File: src/rtl/trdb_instr_tracker.sv
// Three-deep retired-instruction pipeline (nc/tc/lc) feeding the trace priority stage with qualifiers.
// Latency: nc one cycle after capture, tc/lc after the next shifts; no backpressure, valid_i simply advances stages.
module trdb_instr_tracker #(
    parameter int                 PRIV_W     = 2,
    parameter int                 CTX_W      = 32,
    parameter int                 CNT_W      = 16,
    parameter logic [CNT_W-1:0]   RESYNC_MAX = 16'd1000
) (
    input  logic              clk_i,
    input  logic              rst_ni,
    input  logic              valid_i,
    input  logic              qualified_i,
    input  logic              exception_i,
    input  logic              updiscon_i,
    input  logic              branch_i,
    input  logic [PRIV_W-1:0] priv_i,
    input  logic [CTX_W-1:0]  context_i,
    input  logic              trace_enable_i,
    input  logic [1:0]        opmode_i,
    input  logic              branch_map_empty_i,
    input  logic              branch_map_full_i,
    input  logic              resync_timer_rst_i,
    output logic              valid_o,
    output logic              lc_exception_o,
    output logic              lc_updiscon_o,
    output logic              lc_final_qualified_o,
    output logic              tc_qualified_o,
    output logic              tc_exception_o,
    output logic              tc_retired_o,
    output logic              tc_first_qualified_o,
    output logic              tc_privchange_o,
    output logic              tc_context_change_o,
    output logic              tc_gt_max_resync_o,
    output logic              tc_et_max_resync_o,
    output logic              tc_branch_map_empty_o,
    output logic              tc_branch_map_full_o,
    output logic              tc_enc_enabled_o,
    output logic              tc_enc_disabled_o,
    output logic              tc_opmode_change_o,
    output logic              nc_exception_o,
    output logic              nc_privchange_o,
    output logic              nc_context_change_o,
    output logic              nc_branch_map_empty_o,
    output logic              nc_qualified_o,
    output logic              nc_retired_o
);

    typedef struct packed {
        logic              qualified;
        logic              exception;
        logic              updiscon;
        logic              branch;
        logic [PRIV_W-1:0] priv;
        logic [CTX_W-1:0]  ctx;
    } stage_t;

    localparam logic [CNT_W-1:0] CNT_SAT = RESYNC_MAX + {{(CNT_W-1){1'b0}}, 1'b1};

    stage_t           s0, s1, s2;
    logic             s0_v, s1_v, s2_v;
    logic             valid_q;
    logic [CNT_W-1:0] cnt;
    logic             en_q;
    logic [1:0]       opmode_q;
    logic             enabled_pend, disabled_pend, opmode_pend;
    logic             en_rise, en_fall, opmode_chg;

    always_ff @(posedge clk_i or negedge rst_ni) begin
        if (!rst_ni) begin
            s0      <= '0;
            s1      <= '0;
            s2      <= '0;
            s0_v    <= 1'b0;
            s1_v    <= 1'b0;
            s2_v    <= 1'b0;
            valid_q <= 1'b0;
        end else begin
            valid_q <= valid_i;
            if (valid_i) begin
                s2           <= s1;
                s2_v         <= s1_v;
                s1           <= s0;
                s1_v         <= s0_v;
                s0.qualified <= qualified_i;
                s0.exception <= exception_i;
                s0.updiscon  <= updiscon_i;
                s0.branch    <= branch_i;
                s0.priv      <= priv_i;
                s0.ctx       <= context_i;
                s0_v         <= 1'b1;
            end
        end
    end

    // Timer reset from the priority stage beats a same-cycle increment.
    always_ff @(posedge clk_i or negedge rst_ni) begin
        if (!rst_ni) begin
            cnt <= '0;
        end else if (resync_timer_rst_i) begin
            cnt <= '0;
        end else if (valid_i && qualified_i && (cnt != CNT_SAT)) begin
            cnt <= cnt + {{(CNT_W-1){1'b0}}, 1'b1};
        end
    end

    assign en_rise    = trace_enable_i & ~en_q;
    assign en_fall    = ~trace_enable_i & en_q;
    assign opmode_chg = (opmode_i != opmode_q);

    // Pending flags stay up until an instruction is presented; a fresh edge wins over the clear.
    always_ff @(posedge clk_i or negedge rst_ni) begin
        if (!rst_ni) begin
            en_q          <= 1'b0;
            opmode_q      <= 2'b00;
            enabled_pend  <= 1'b0;
            disabled_pend <= 1'b0;
            opmode_pend   <= 1'b0;
        end else begin
            en_q          <= trace_enable_i;
            opmode_q      <= opmode_i;
            enabled_pend  <= en_rise    | (enabled_pend  & ~valid_o);
            disabled_pend <= en_fall    | (disabled_pend & ~valid_o);
            opmode_pend   <= opmode_chg | (opmode_pend   & ~valid_o);
        end
    end

    assign valid_o               = valid_q & s1_v;

    assign nc_retired_o          = s0_v;
    assign tc_retired_o          = s1_v;

    assign nc_qualified_o        = s0_v & s0.qualified;
    assign nc_exception_o        = s0_v & s0.exception;
    assign tc_qualified_o        = s1_v & s1.qualified;
    assign tc_exception_o        = s1_v & s1.exception;
    assign lc_exception_o        = s2_v & s2.exception;
    assign lc_updiscon_o         = s2_v & s2.updiscon;

    assign tc_first_qualified_o  = s1_v & s1.qualified & ~(s2_v & s2.qualified);
    assign lc_final_qualified_o  = s2_v & s2.qualified & ~(s1_v & s1.qualified);

    assign tc_privchange_o       = s2_v & s1_v & s1.qualified & s2.qualified & (s1.priv != s2.priv);
    assign nc_privchange_o       = s1_v & s0_v & s0.qualified & s1.qualified & (s0.priv != s1.priv);
    assign tc_context_change_o   = s2_v & s1_v & s1.qualified & s2.qualified & (s1.ctx != s2.ctx);
    assign nc_context_change_o   = s1_v & s0_v & s0.qualified & s1.qualified & (s0.ctx != s1.ctx);

    assign tc_branch_map_empty_o = branch_map_empty_i;
    assign tc_branch_map_full_o  = branch_map_full_i;
    assign nc_branch_map_empty_o = branch_map_empty_i & ~(s1_v & s1.branch & s1.qualified);

    assign tc_et_max_resync_o    = (cnt == RESYNC_MAX);
    assign tc_gt_max_resync_o    = (cnt > RESYNC_MAX);

    assign tc_enc_enabled_o      = enabled_pend;
    assign tc_enc_disabled_o     = disabled_pend;
    assign tc_opmode_change_o    = opmode_pend;

endmodule

File: config.mk
export PLATFORM = asap7
export DESIGN_NAME = trdb_instr_tracker
export DESIGN_NICKNAME = d
export VERILOG_FILES = /design/src/rtl/trdb_instr_tracker.sv
export SDC_FILE = /design/constraint.sdc
export NUM_CORES = 1
export LEC_CHECK = 0
export ABC_AREA = 1
export BUFFER_PORTS_ARGS = -buffer_cell BUFx2_ASAP7_75t_R
export CAP_MARGIN = 20
export CORE_UTILIZATION = 50
export CORNER = BC
export CTS_CLUSTER_SIZE = 16
export DETAILED_ROUTE_END_ITERATION = 10
export PLACE_DENSITY = 0.71
export SYNTH_ARGS = -nofsm -noshare
export SYNTH_HDL_FRONTEND = slang
export SYNTH_SLANG_ARGS = --single-unit
File: constraint.sdc
# times in ps, capacitances in fF
create_clock -name clk_i -period 210 [get_ports clk_i]
set_input_delay 10.5 -clock clk_i [delete_from_list [all_inputs] [get_ports clk_i]]
set_output_delay 10.5 -clock clk_i [all_outputs]
set_load 2 [all_outputs]
# After elaboration in Yosys (flattened, before gate mapping)
# Cells that the tools add are included.
[word_totals]
ff_bits = 139
latchBits = 0
ramBits = 0
rom_bits = 0
n_memories = 0
[op_classes]
add_sub_neg = 1
mul = 0
div = 0
order_cmp = 1
n_eq_ne = 7
shift = 0
muxes = 2
bitwise_logic = 37
n_reduce_logical = 3
[op_table]
columns = ["operator", "n"]
rows = [
  ["inequality test 32 bit", 2],
  ["2-to-1 mux 16 bit", 2],
  ["bitwise AND 1 bit", 28],
  ["adder 16 x 1 -> 16 bit (second input constant)", 1],
  ["== test 16 x 10 -> 1 bit (second input constant)", 1],
  ["> comparator 16 x 10 -> 1 bit (second input constant)", 1],
  ["inequality test 16 x 10 -> 1 bit (second input constant)", 1],
  ["inequality test 2 bit", 3],
  ["NOT 1 bit", 6],
  ["bitwise OR 1 bit", 3],
  ["logical AND 1 bit", 2],
  ["nonzero test 2 bit", 1],
]

# Logic depth before layout (Yosys ltp)
# Gate-level depths: netlist (run 1).
[logic_depth]
depth_word = 4
depth_mapped = 8

# Least setup slack after synthesis (run 1)
# No wires, ideal clock.
[synth_path]
kind = "register to register"
start = "register cnt[1]"
end = "register cnt[9]"
setup_ps = 15.3
arrival_ps = 161.7
slack_ps = 33.0
path_stages_with_launch = 7
n_path_buf = 0
synth_period_minus_slack_ps = 177.0
cell_sequence = "DFFASRHQNx1 > NOR2x2 > NAND2x2 > NOR3x1 > XOR2x2 > NAND2x1 > OAI21x1"
[synth_via]
elab_chain_len = 3
word_cells_on_any_way = 6
classes_between = "1 x add/sub; 1 x eq/ne; 2 x mux; 2 x reduce/logical"
[synth_lines]
columns = ["element", "line_no", "source"]
rows = [
  ["from (decl)", "62", "logic [CNT_W-1:0] cnt;"],
  ["from (signal assigned)", "102", "cnt <= cnt + {{(CNT_W-1){1'b0}}, 1'b1};"],
  ["adder 16 x 1 -> 16 bit or inequality test 16 x 10 -> 1 bit (tied branches)", "102, 101", ""],
  ["2-to-1 mux 16 bit or logical AND 1 bit (tied branches)", "101", "end else if (valid_i && qualified_i && (cnt != CNT_SAT)) begin"],
  ["2-to-1 mux 16 bit or nonzero test 2 bit (tied branches)", "--", ""],
]
# Parallel ways exist; a longest one is shown, timed or not. The select of a mux whose other input is x is not followed.
# A chain may end at the register's enable or synchronous reset.

# Worst setup path after layout (run 1)
[layout_path]
start = "register s0[29] (netlist bit)"
end = "output port nc_context_change_o"
[layout_via]
elab_chain_len = 2
[layout_lines]
columns = ["element", "line_no", "source"]
rows = [
  ["from (decl)", "59", "stage_t s0, s1, s2;"],
  ["inequality test 32 bit", "145", "assign nc_context_change_o = s1_v & s0_v & s0.qualified & s1.qualified & (s0.ctx != s1.ctx);"],
  ["bitwise AND 1 bit", "145", ""],
  ["to (decl)", "42", "output logic nc_context_change_o,"],
]
# No other way between the ends.

==> results of run 1 <==
## logic make-up after synthesis
kind of cell	after synthesis	synth area share [%]
AOI/OAI and AO/OA	160	14.8
xor gates and xnor gates	71	10.4
buffers and inverters	89	5.03
DFF	139	48.3
other	1	0.0401
and+or+nand+nor	237	21.4
## flip-flops by register name, indices dropped and copies added, names as in the netlist
register            flops
s1                     38
s2_v                    1
cnt                    16
en_q                    1
s0                     38
valid_q                 1
tc_retired_o            1
nc_retired_o            1
tc_enc_enabled_o        1
tc_enc_disabled_o       1
opmode_q                2
s2                     37
tc_opmode_change_o      1
## cells in the mapped netlist
library cell and count:
BUFx2 30, NAND2x1 40, OR4x1 6, TIEHIx1 1
NAND2x2 3, AND4x1 7, BUFx3 2, AOI21x1 44
AND3x4 1, NAND3x1 18, AND2x2 37, OAI21x1 22
XOR2x2 3, OR2x2 1, OA21x2 5, AO21x1 87
AND3x1 3, BUFx6f 4, BUFx12f 1, OAI22x1 1
XNOR2x2 68, NOR3x1 6, INVx1 52, NOR2x2 6
DFFASRHQNx1 139, NOR2x1 109, AO22x1 1
## worst max-delay path by stage
stage | startpoint | end | slack (ps) | cells past startpoint
after floorplan | cnt[1] | cnt[9] | 33 | 6
after CTS | s1[7] | nc_context_change_o | -15 | 6
after global routing | s1[30] | nc_context_change_o | -21 | 6
final | s0[29] | nc_context_change_o | -14 | 6
after global placement | cnt[0] | cnt[9] | 15 | 6
after detailed placement | cnt[0] | cnt[9] | 13 | 6
## area by class of cell
class                   instances  area, um2
fillers                      1061       70.8
tie cells                     139       6.08
clock buffers                  22       4.32
multi-input cells             468       50.9
repair buffers                292       22.7
clock inverters                10       1.15
flip-flops and latches        139       52.7
inverters                      52       2.30
well taps                     108       3.15
## worst reg2reg max path: stages (launching register included)
cell and delay (ps):
DFFASRHQNx1 64, NOR2x2 22, NAND2x2 31, NOR3x1 26, XOR2x2 29, NAND2x1 7, OAI21x1 9
## power breakdown
| part | total (mW) | leakage [nW] | switching (mW) | internal (mW) |
|---|---|---|---|---|
| Clock | 1.04 | 4.82 | 0.434 | 0.604 |
| Combinational | 0.651 | 51.8 | 0.267 | 0.384 |
| Sequential | 0.996 | 16.0 | 0.106 | 0.890 |
| Total | 2.68 | 72.6 | 0.807 | 1.88 |
## through the flow
step           hold WS [ps]  cells
2_1_floorplan         -6.40    835
3_3_place_gp           13.7    998
3_5_place_dp           13.5    998
4_1_cts                1.67   1224
5_1_grt               0.708   1230
6_report               2.96   1230
## timing repair
action,4_1_cts,5_1_grt
pin swaps,13,2
hold endpoints to repair,100,0
setup buffers,21,6
hold buffers,173,0
resized for setup,4,2
endpoints found under the setup margin,6,4
## metal layers
layer / track usage, % / vias to the layer above / wire length, um / share of wire [%]
M7: 0 / - / 0 / 0
M6: 0 / 0 / 0 / 0
M5: 2.62 / 0 / 57 / 2.9
M4: 1.93 / 56 / 112 / 5.7
M3: 18.3 / 265 / 1020 / 52
M2: 20.5 / 4129 / 776 / 39
M1: - / 2913 / - / -
==> reports/results.txt, run 1 <==
The number of synthesized register bits came out at 139. Measured on the finished design, the core utilization comes to 66.9%. For this configuration, the core starts out at a cell density of 50.9%.

The tools report the maximum level of the CTS H-tree as 4. The worst-margin pin slew came out at 169 ps. The number of vias per cell after detailed routing is 5.99, and the largest fanout of any net on the critical path is 3. The kind of start point of the critical path was a flip-flop.

The final wirelength was 1970 um; the total leakage power was 72.6 nW. In this run the critical register-to-register path is launched from cnt[0]. The largest total area in the synthesized netlist belongs to DFFASRHQNx1. The run gives 7,139 as the via count of the first global-routing pass. The die area is 281 um2. Across every metal layer, demand over resource in global routing totals 8.86%.

For this run, design rule violations remaining after detail routing come to 0. The final reports fail on negative setup slack. In the layout the commonest cells are BUFx2 (235), DFFASRHQNx1 (139), TIEHIx1 (139). The post-route worst setup slack is -13.9 ps. Traced cell by cell, the critical path runs through XNOR2x2, NAND2x1, OR4x1, NOR2x1, AOI21x1, BUFx3.

STA classifies the critical path endpoint as an output pin. The cell depth of the worst flop-to-flop path works out to 6. Measured along the y axis, the die boundary spans 16.8 um. The setup check on the worst reg-to-reg path leaves a slack of 7 ps. Overall power consumption after layout is estimated at 2.68 mW. The worst hold path terminates at valid_q. The post-place setup slack was 12.6 ps; the number of instances in the synthesized netlist was 697. Relative to the synthesized area, the layout overhead comes to 31.5%. Of the cells placed in the final design, the portion with a size suffix greater than 1 is 40.2%. The unique cell type count in the Yosys netlist is 27.

0 antenna diodes ended up in the layout. The total number of yosys warnings is 1. The power density over the cells was 18,700 nW/um2; the final count of negative-setup-slack endpoints was 4. The clock tree root buffer cell was BUFx4. Type of the most critical hold path: primary input to flip-flop.

In this run the cell area of the synthesized design comes to 109 um2. The run finished, with violations left. Ranked by total cell area, the synthesized netlist is headed by DFFASRHQNx1 (48%), XNOR2x2 (10%), NOR2x1 (8.7%). Summed over all failing endpoints, the final setup total negative slack is -32.5 ps. The shortest clock period the worst path allows after layout is 224 ps. The hold violation count in the final report was 0.

On the worst path, the slowest cell contributes a delay of 52 ps. The routed length per instance is 1.60 um, and the routability-driven placement congestion ratio is 0.556. The tools report the capture instance of the worst register-to-register path as cnt[9]. The HPWL reported at the end of detailed placement is 1260 um. Sequential cells were found to cover 48.3% of the synthesized design area. The region available for standard cell placement spans 214 um2. The leading cell type in the layout, fill and taps excluded is BUFx2. The first-pass detailed-route iteration total is 3, and the iteration-0 DRC count of the detailed router is 175.

The antenna violation net count after detailed routing was 0; the synthesized area per cell was 0.156 um2. The achievable frequency is 4470 MHz. The required time of the critical path was 200 ps; the cell count of the worst hold path was 4. Setup repair after global routing could not meet its margin everywhere.

The clock transition at the registers of the reported paths was 13 ps. The floorplan has 54 rows. Final critical-path share of the clock period: 107%. Headroom to the max-slew limit: 47.1%. IR analysis of the VDD net gives a maximum drop of 7130 uV.

For the final database, setup skew stands at 4.14 ps. Data arrival time of the critical path: 213 ps. The run gives 2 as the clock tree buffer depth.

TritonCTS built the clock tree. The slowest stage of the critical path belongs to the cell DFFASRHQNx1. Entering global routing, the biggest net connects 97 pins.

Global routing finished with a remaining overflow of 0. For the via count, the log shows 7,363. In this run the biggest area consumer among cell types represents 48.3% of the synthesized area.

For this design, the sink count on the clock tree is 139. The first global-routing pass estimated 3280 um of wire. The final layout contains 1,156 nets. The setup path with the least slack is of type flip-flop to output pin. The boundary pin count is 70, and the number of input and output port buffers inserted is 67. The launch instance of the worst min-delay path was valid_i. Once layout is done, the placed cells without fillers occupy 143 um2. The number of max-slew violations in the final report came out at 0. The max-cap check violation count came out at 0. The width of the chip came out at 16.8 um. For the worst-skew pair, the clock arrives at the later sink with an insertion delay of 63 ps. Clock tree synthesis inserted a total of 17 buffers.

Cell family contributing the most delay on the critical path: flip-flops. Once placement finished, the instance area stood at 123 um2. Buffers plus inverters on the worst setup path: 1.
No activity file was read; power rests on OpenSTA's default activity.
==> inputs of run 2 (changes only) <==
--- a/config.mk
+++ b/config.mk
@@ -12,6 +12,7 @@
 export CORNER = BC
 export CTS_CLUSTER_SIZE = 16
 export DETAILED_ROUTE_END_ITERATION = 10
+export HOLD_SLACK_MARGIN = 6.0
 export PLACE_DENSITY = 0.71
 export SYNTH_ARGS = -nofsm -noshare
 export SYNTH_HDL_FRONTEND = slang
==> run 2 against run 1 <==
The run still ends with negative setup slack unresolved. Die area unchanged. Register-to-register slack about the same. Setup slack improved by 0.62 ps. Global-route usage increased by 0.19 points. Non-clock buffer count increased by 28. Worst hold slack improved by 4.8 ps. Cell count increased by 2.3%. Largest power group unchanged.
==> reports/results.txt, run 2 (synthesis gave the netlist of run 1 again) <==
The routability-driven placement congestion ratio was 0.556 (unchanged); the total leakage power was 73.8 nW (+1.7%). The area of all placed cells without fillers was 145 um2 (+1.4%). The tools report the headroom to the max-slew limit as 49.2% (+2.1 points). The achievable frequency was 4480 MHz (+0.28%); the final count of negative-setup-slack endpoints was 4 (unchanged). The run gives 213 ps (about the same) as the data arrival time of the critical path. The core outline area is 214 um2 (unchanged).

The tools report the M3 wire length as 1060 um (+3.6%). The wire length on M2 was 770 um (-0.77%); the final critical-path share of the clock period was 106% (-0.29 points). Leaving out fill and tap cells, the most frequent cells in the layout are BUFx2 (263), DFFASRHQNx1 (139), TIEHIx1 (139).

The final worst hold slack is 7.71 ps (+4.75 ps). The first-pass detailed-route iteration total came out at 3 (unchanged). For the number of max-slew violations in the final report, the log shows 0 (unchanged).

The clock transition at the registers of the reported paths was 12 ps (about the same). The effective utilization at floorplan is 50.9% (unchanged), and the routed length per instance is 1.61 um (+0.46%). The shortest clock period the worst path allows after layout works out to 223 ps (-0.619 ps). Clock tree buffer depth: 2 (unchanged). The TritonCTS buffer count is 17 (unchanged), and the hold violation count in the final report is 0 (unchanged). The largest registers in the layout are s0 (38), s1 (38), s2 (37). The kind of end point of the critical path is an output pin. For the aggregate global routing overflow, the log shows 0 (unchanged). TritonCTS built the clock tree. The post-layout instance count excluding filler cells is 1,258 (+2.3%), and the number of antenna diodes is 0 (unchanged). The run gives 1.89 mW (+0.49%) as the internal power consumption. The fraction of final layout cells with drive strength greater than 1 came out at 41.7% (+1.5 points). The power density over the cells is 18,600 nW/um2 (-0.91%). The sequential power share is 36.9% (-0.2 points), and the largest fanout of any net on the critical path is 3 (unchanged). CTS placed an instance of BUFx4 at the clock tree root.

The M4 wirelength from detailed routing was 135 um (+21%); the number of vias per cell after detailed routing was 5.94 (-0.75%). The insertion delay to the later sink of the worst-skew pair came out at 62 ps (about the same). The required time of the critical path came out at 200 ps (about the same). The critical path is of the flip-flop to output pin type.

For the wire length of the first global-routing pass, the log shows 3340 um (+1.9%). The final reports fail on negative setup slack. For the antenna violation net count after detailed routing, the log shows 0 (unchanged). For the share of total power in the clock network, the log shows 38.5% (-0.2 points). The utilization of the core after routing is 67.9% (+0.95 points). The width of the chip is 16.8 um (unchanged), and the via count of the first global-routing pass is 7,240 (+1.4%). The instance area at placement was 123 um2 (unchanged).

Boundary pin count: 70 (unchanged). Setup repair after global routing could not meet its margin everywhere. Leaving out fill and tap cells, the most frequent cell in the layout is BUFx2. The sum of internal, switching and leakage power was 2.70 mW (+0.51%); the number of input and output port buffers inserted was 67 (unchanged). Kind of start point of the critical path: a flip-flop. Vertical die dimension: 16.8 um (unchanged). The worst-margin pin slew is 162 ps (-6.67 ps), and the post-place setup slack is 12.6 ps (unchanged).

The net switching fraction of the power is 30.1% (about the same). The post-route worst setup slack was -13.3 ps (+0.619 ps). The logs give 998 (unchanged) for the number of placed instances with taps included and 0 (unchanged) for the max-cap check violation count. The proportion of power drawn by combinational gates was 24.6% (+0.4 points). The run finished, with violations left. The via count was 7,474 (+1.5%); the post-layout net count was 1,184 (+2.4%).

The power spent charging and discharging nets is 0.812 mW (+0.56%), and the maximum level of the CTS H-tree is 4 (unchanged). The final wirelength was 2020 um (+2.7%); the HPWL reported at the end of detailed placement was 1260 um (unchanged). For the accumulated negative setup slack, the log shows -32.2 ps (+0.251 ps). The worst-case clock skew came out at 4.14 ps (+0.00815 ps). The type of the most critical hold path was primary input to flip-flop. The iteration-0 DRC count of the detailed router was 162 (-7.4%). The clock sink count was 139 (unchanged); the maximum number of pins on one net before global-route repair was 97 (unchanged). The DRC violations left is 0 (unchanged). The logs give 54 (unchanged) for the row count and 7180 uV (+0.63%) for the maximum resistive drop on vdd. The logs give 9.05% (+0.19 points) for the global router's overall resource usage and 281 um2 (unchanged) for the die area.

The post-synthesis to final-layout area growth came out at 33.3%.
## run 2: cell types whose count changed in the layout (fill, tap and decap cells not counted)
cell	before	now
BUFx2	235	263
## run 2: power by group through the flow
stage / Clock [mW] / Sequential [mW] / Combinational (mW)
detailed placement: 0 / 1.02 / 0.536
floorplan: 0 / 1.00 / 0.460
global route: 1.08 / 1.00 / 0.693
global placement: 0 / 1.02 / 0.532
CTS: 1.04 / 0.998 / 0.651
finish: 1.04 / 0.996 / 0.664
## run 2: what timing repair did
action	CTS	global route
hold buffers	198	3
endpoints found under the setup margin	6	4
pin swaps	13	3
hold endpoints to repair	105	3
setup buffers	21	6
resized for setup	4	2
## run 2: path summary, 6_finish.rpt
path	startpoint	end	slack [ps]	cells past startpoint
min in group asynchronous	rst_ni	s0[23]	16	5
hold / removal	context_i[27]	s0[27]	8	6
max in group asynchronous	rst_ni	s2[10]	161	5
setup reg to reg	cnt[0]	cnt[9]	7	6
setup / recovery	s0[26]	nc_context_change_o	-13	6
hold reg to reg	tc_enc_disabled_o	tc_enc_disabled_o	38	1
## run 2: worst max-delay path, cell delays in order (launching register included)
cell and delay, ps:
DFFASRHQNx1 52, XNOR2x2 26, NAND2x1 6, OR4x1 27
NOR2x1 12, AOI21x1 10, BUFx3 15
## run 2: cell type report
cell class / instances / area, um2
clock buffer: 22 / 4.32
clock inverter: 10 / 1.15
fill: 1044 / 68.8
inverter: 52 / 2.30
multi-input combinational: 468 / 50.9
sequential: 139 / 52.7
tap: 108 / 3.15
tie: 139 / 6.08
timing repair buffer: 320 / 24.8
## run 2: metal layers
metal	vias up	part of all wire, %	track usage, %
M1	2969	-	-
M2	4143	38	20.8
M3	304	52	18.9
M4	58	6.7	2.00
M5	0	2.8	2.59
M6	0	0	0
M7	-	0	0
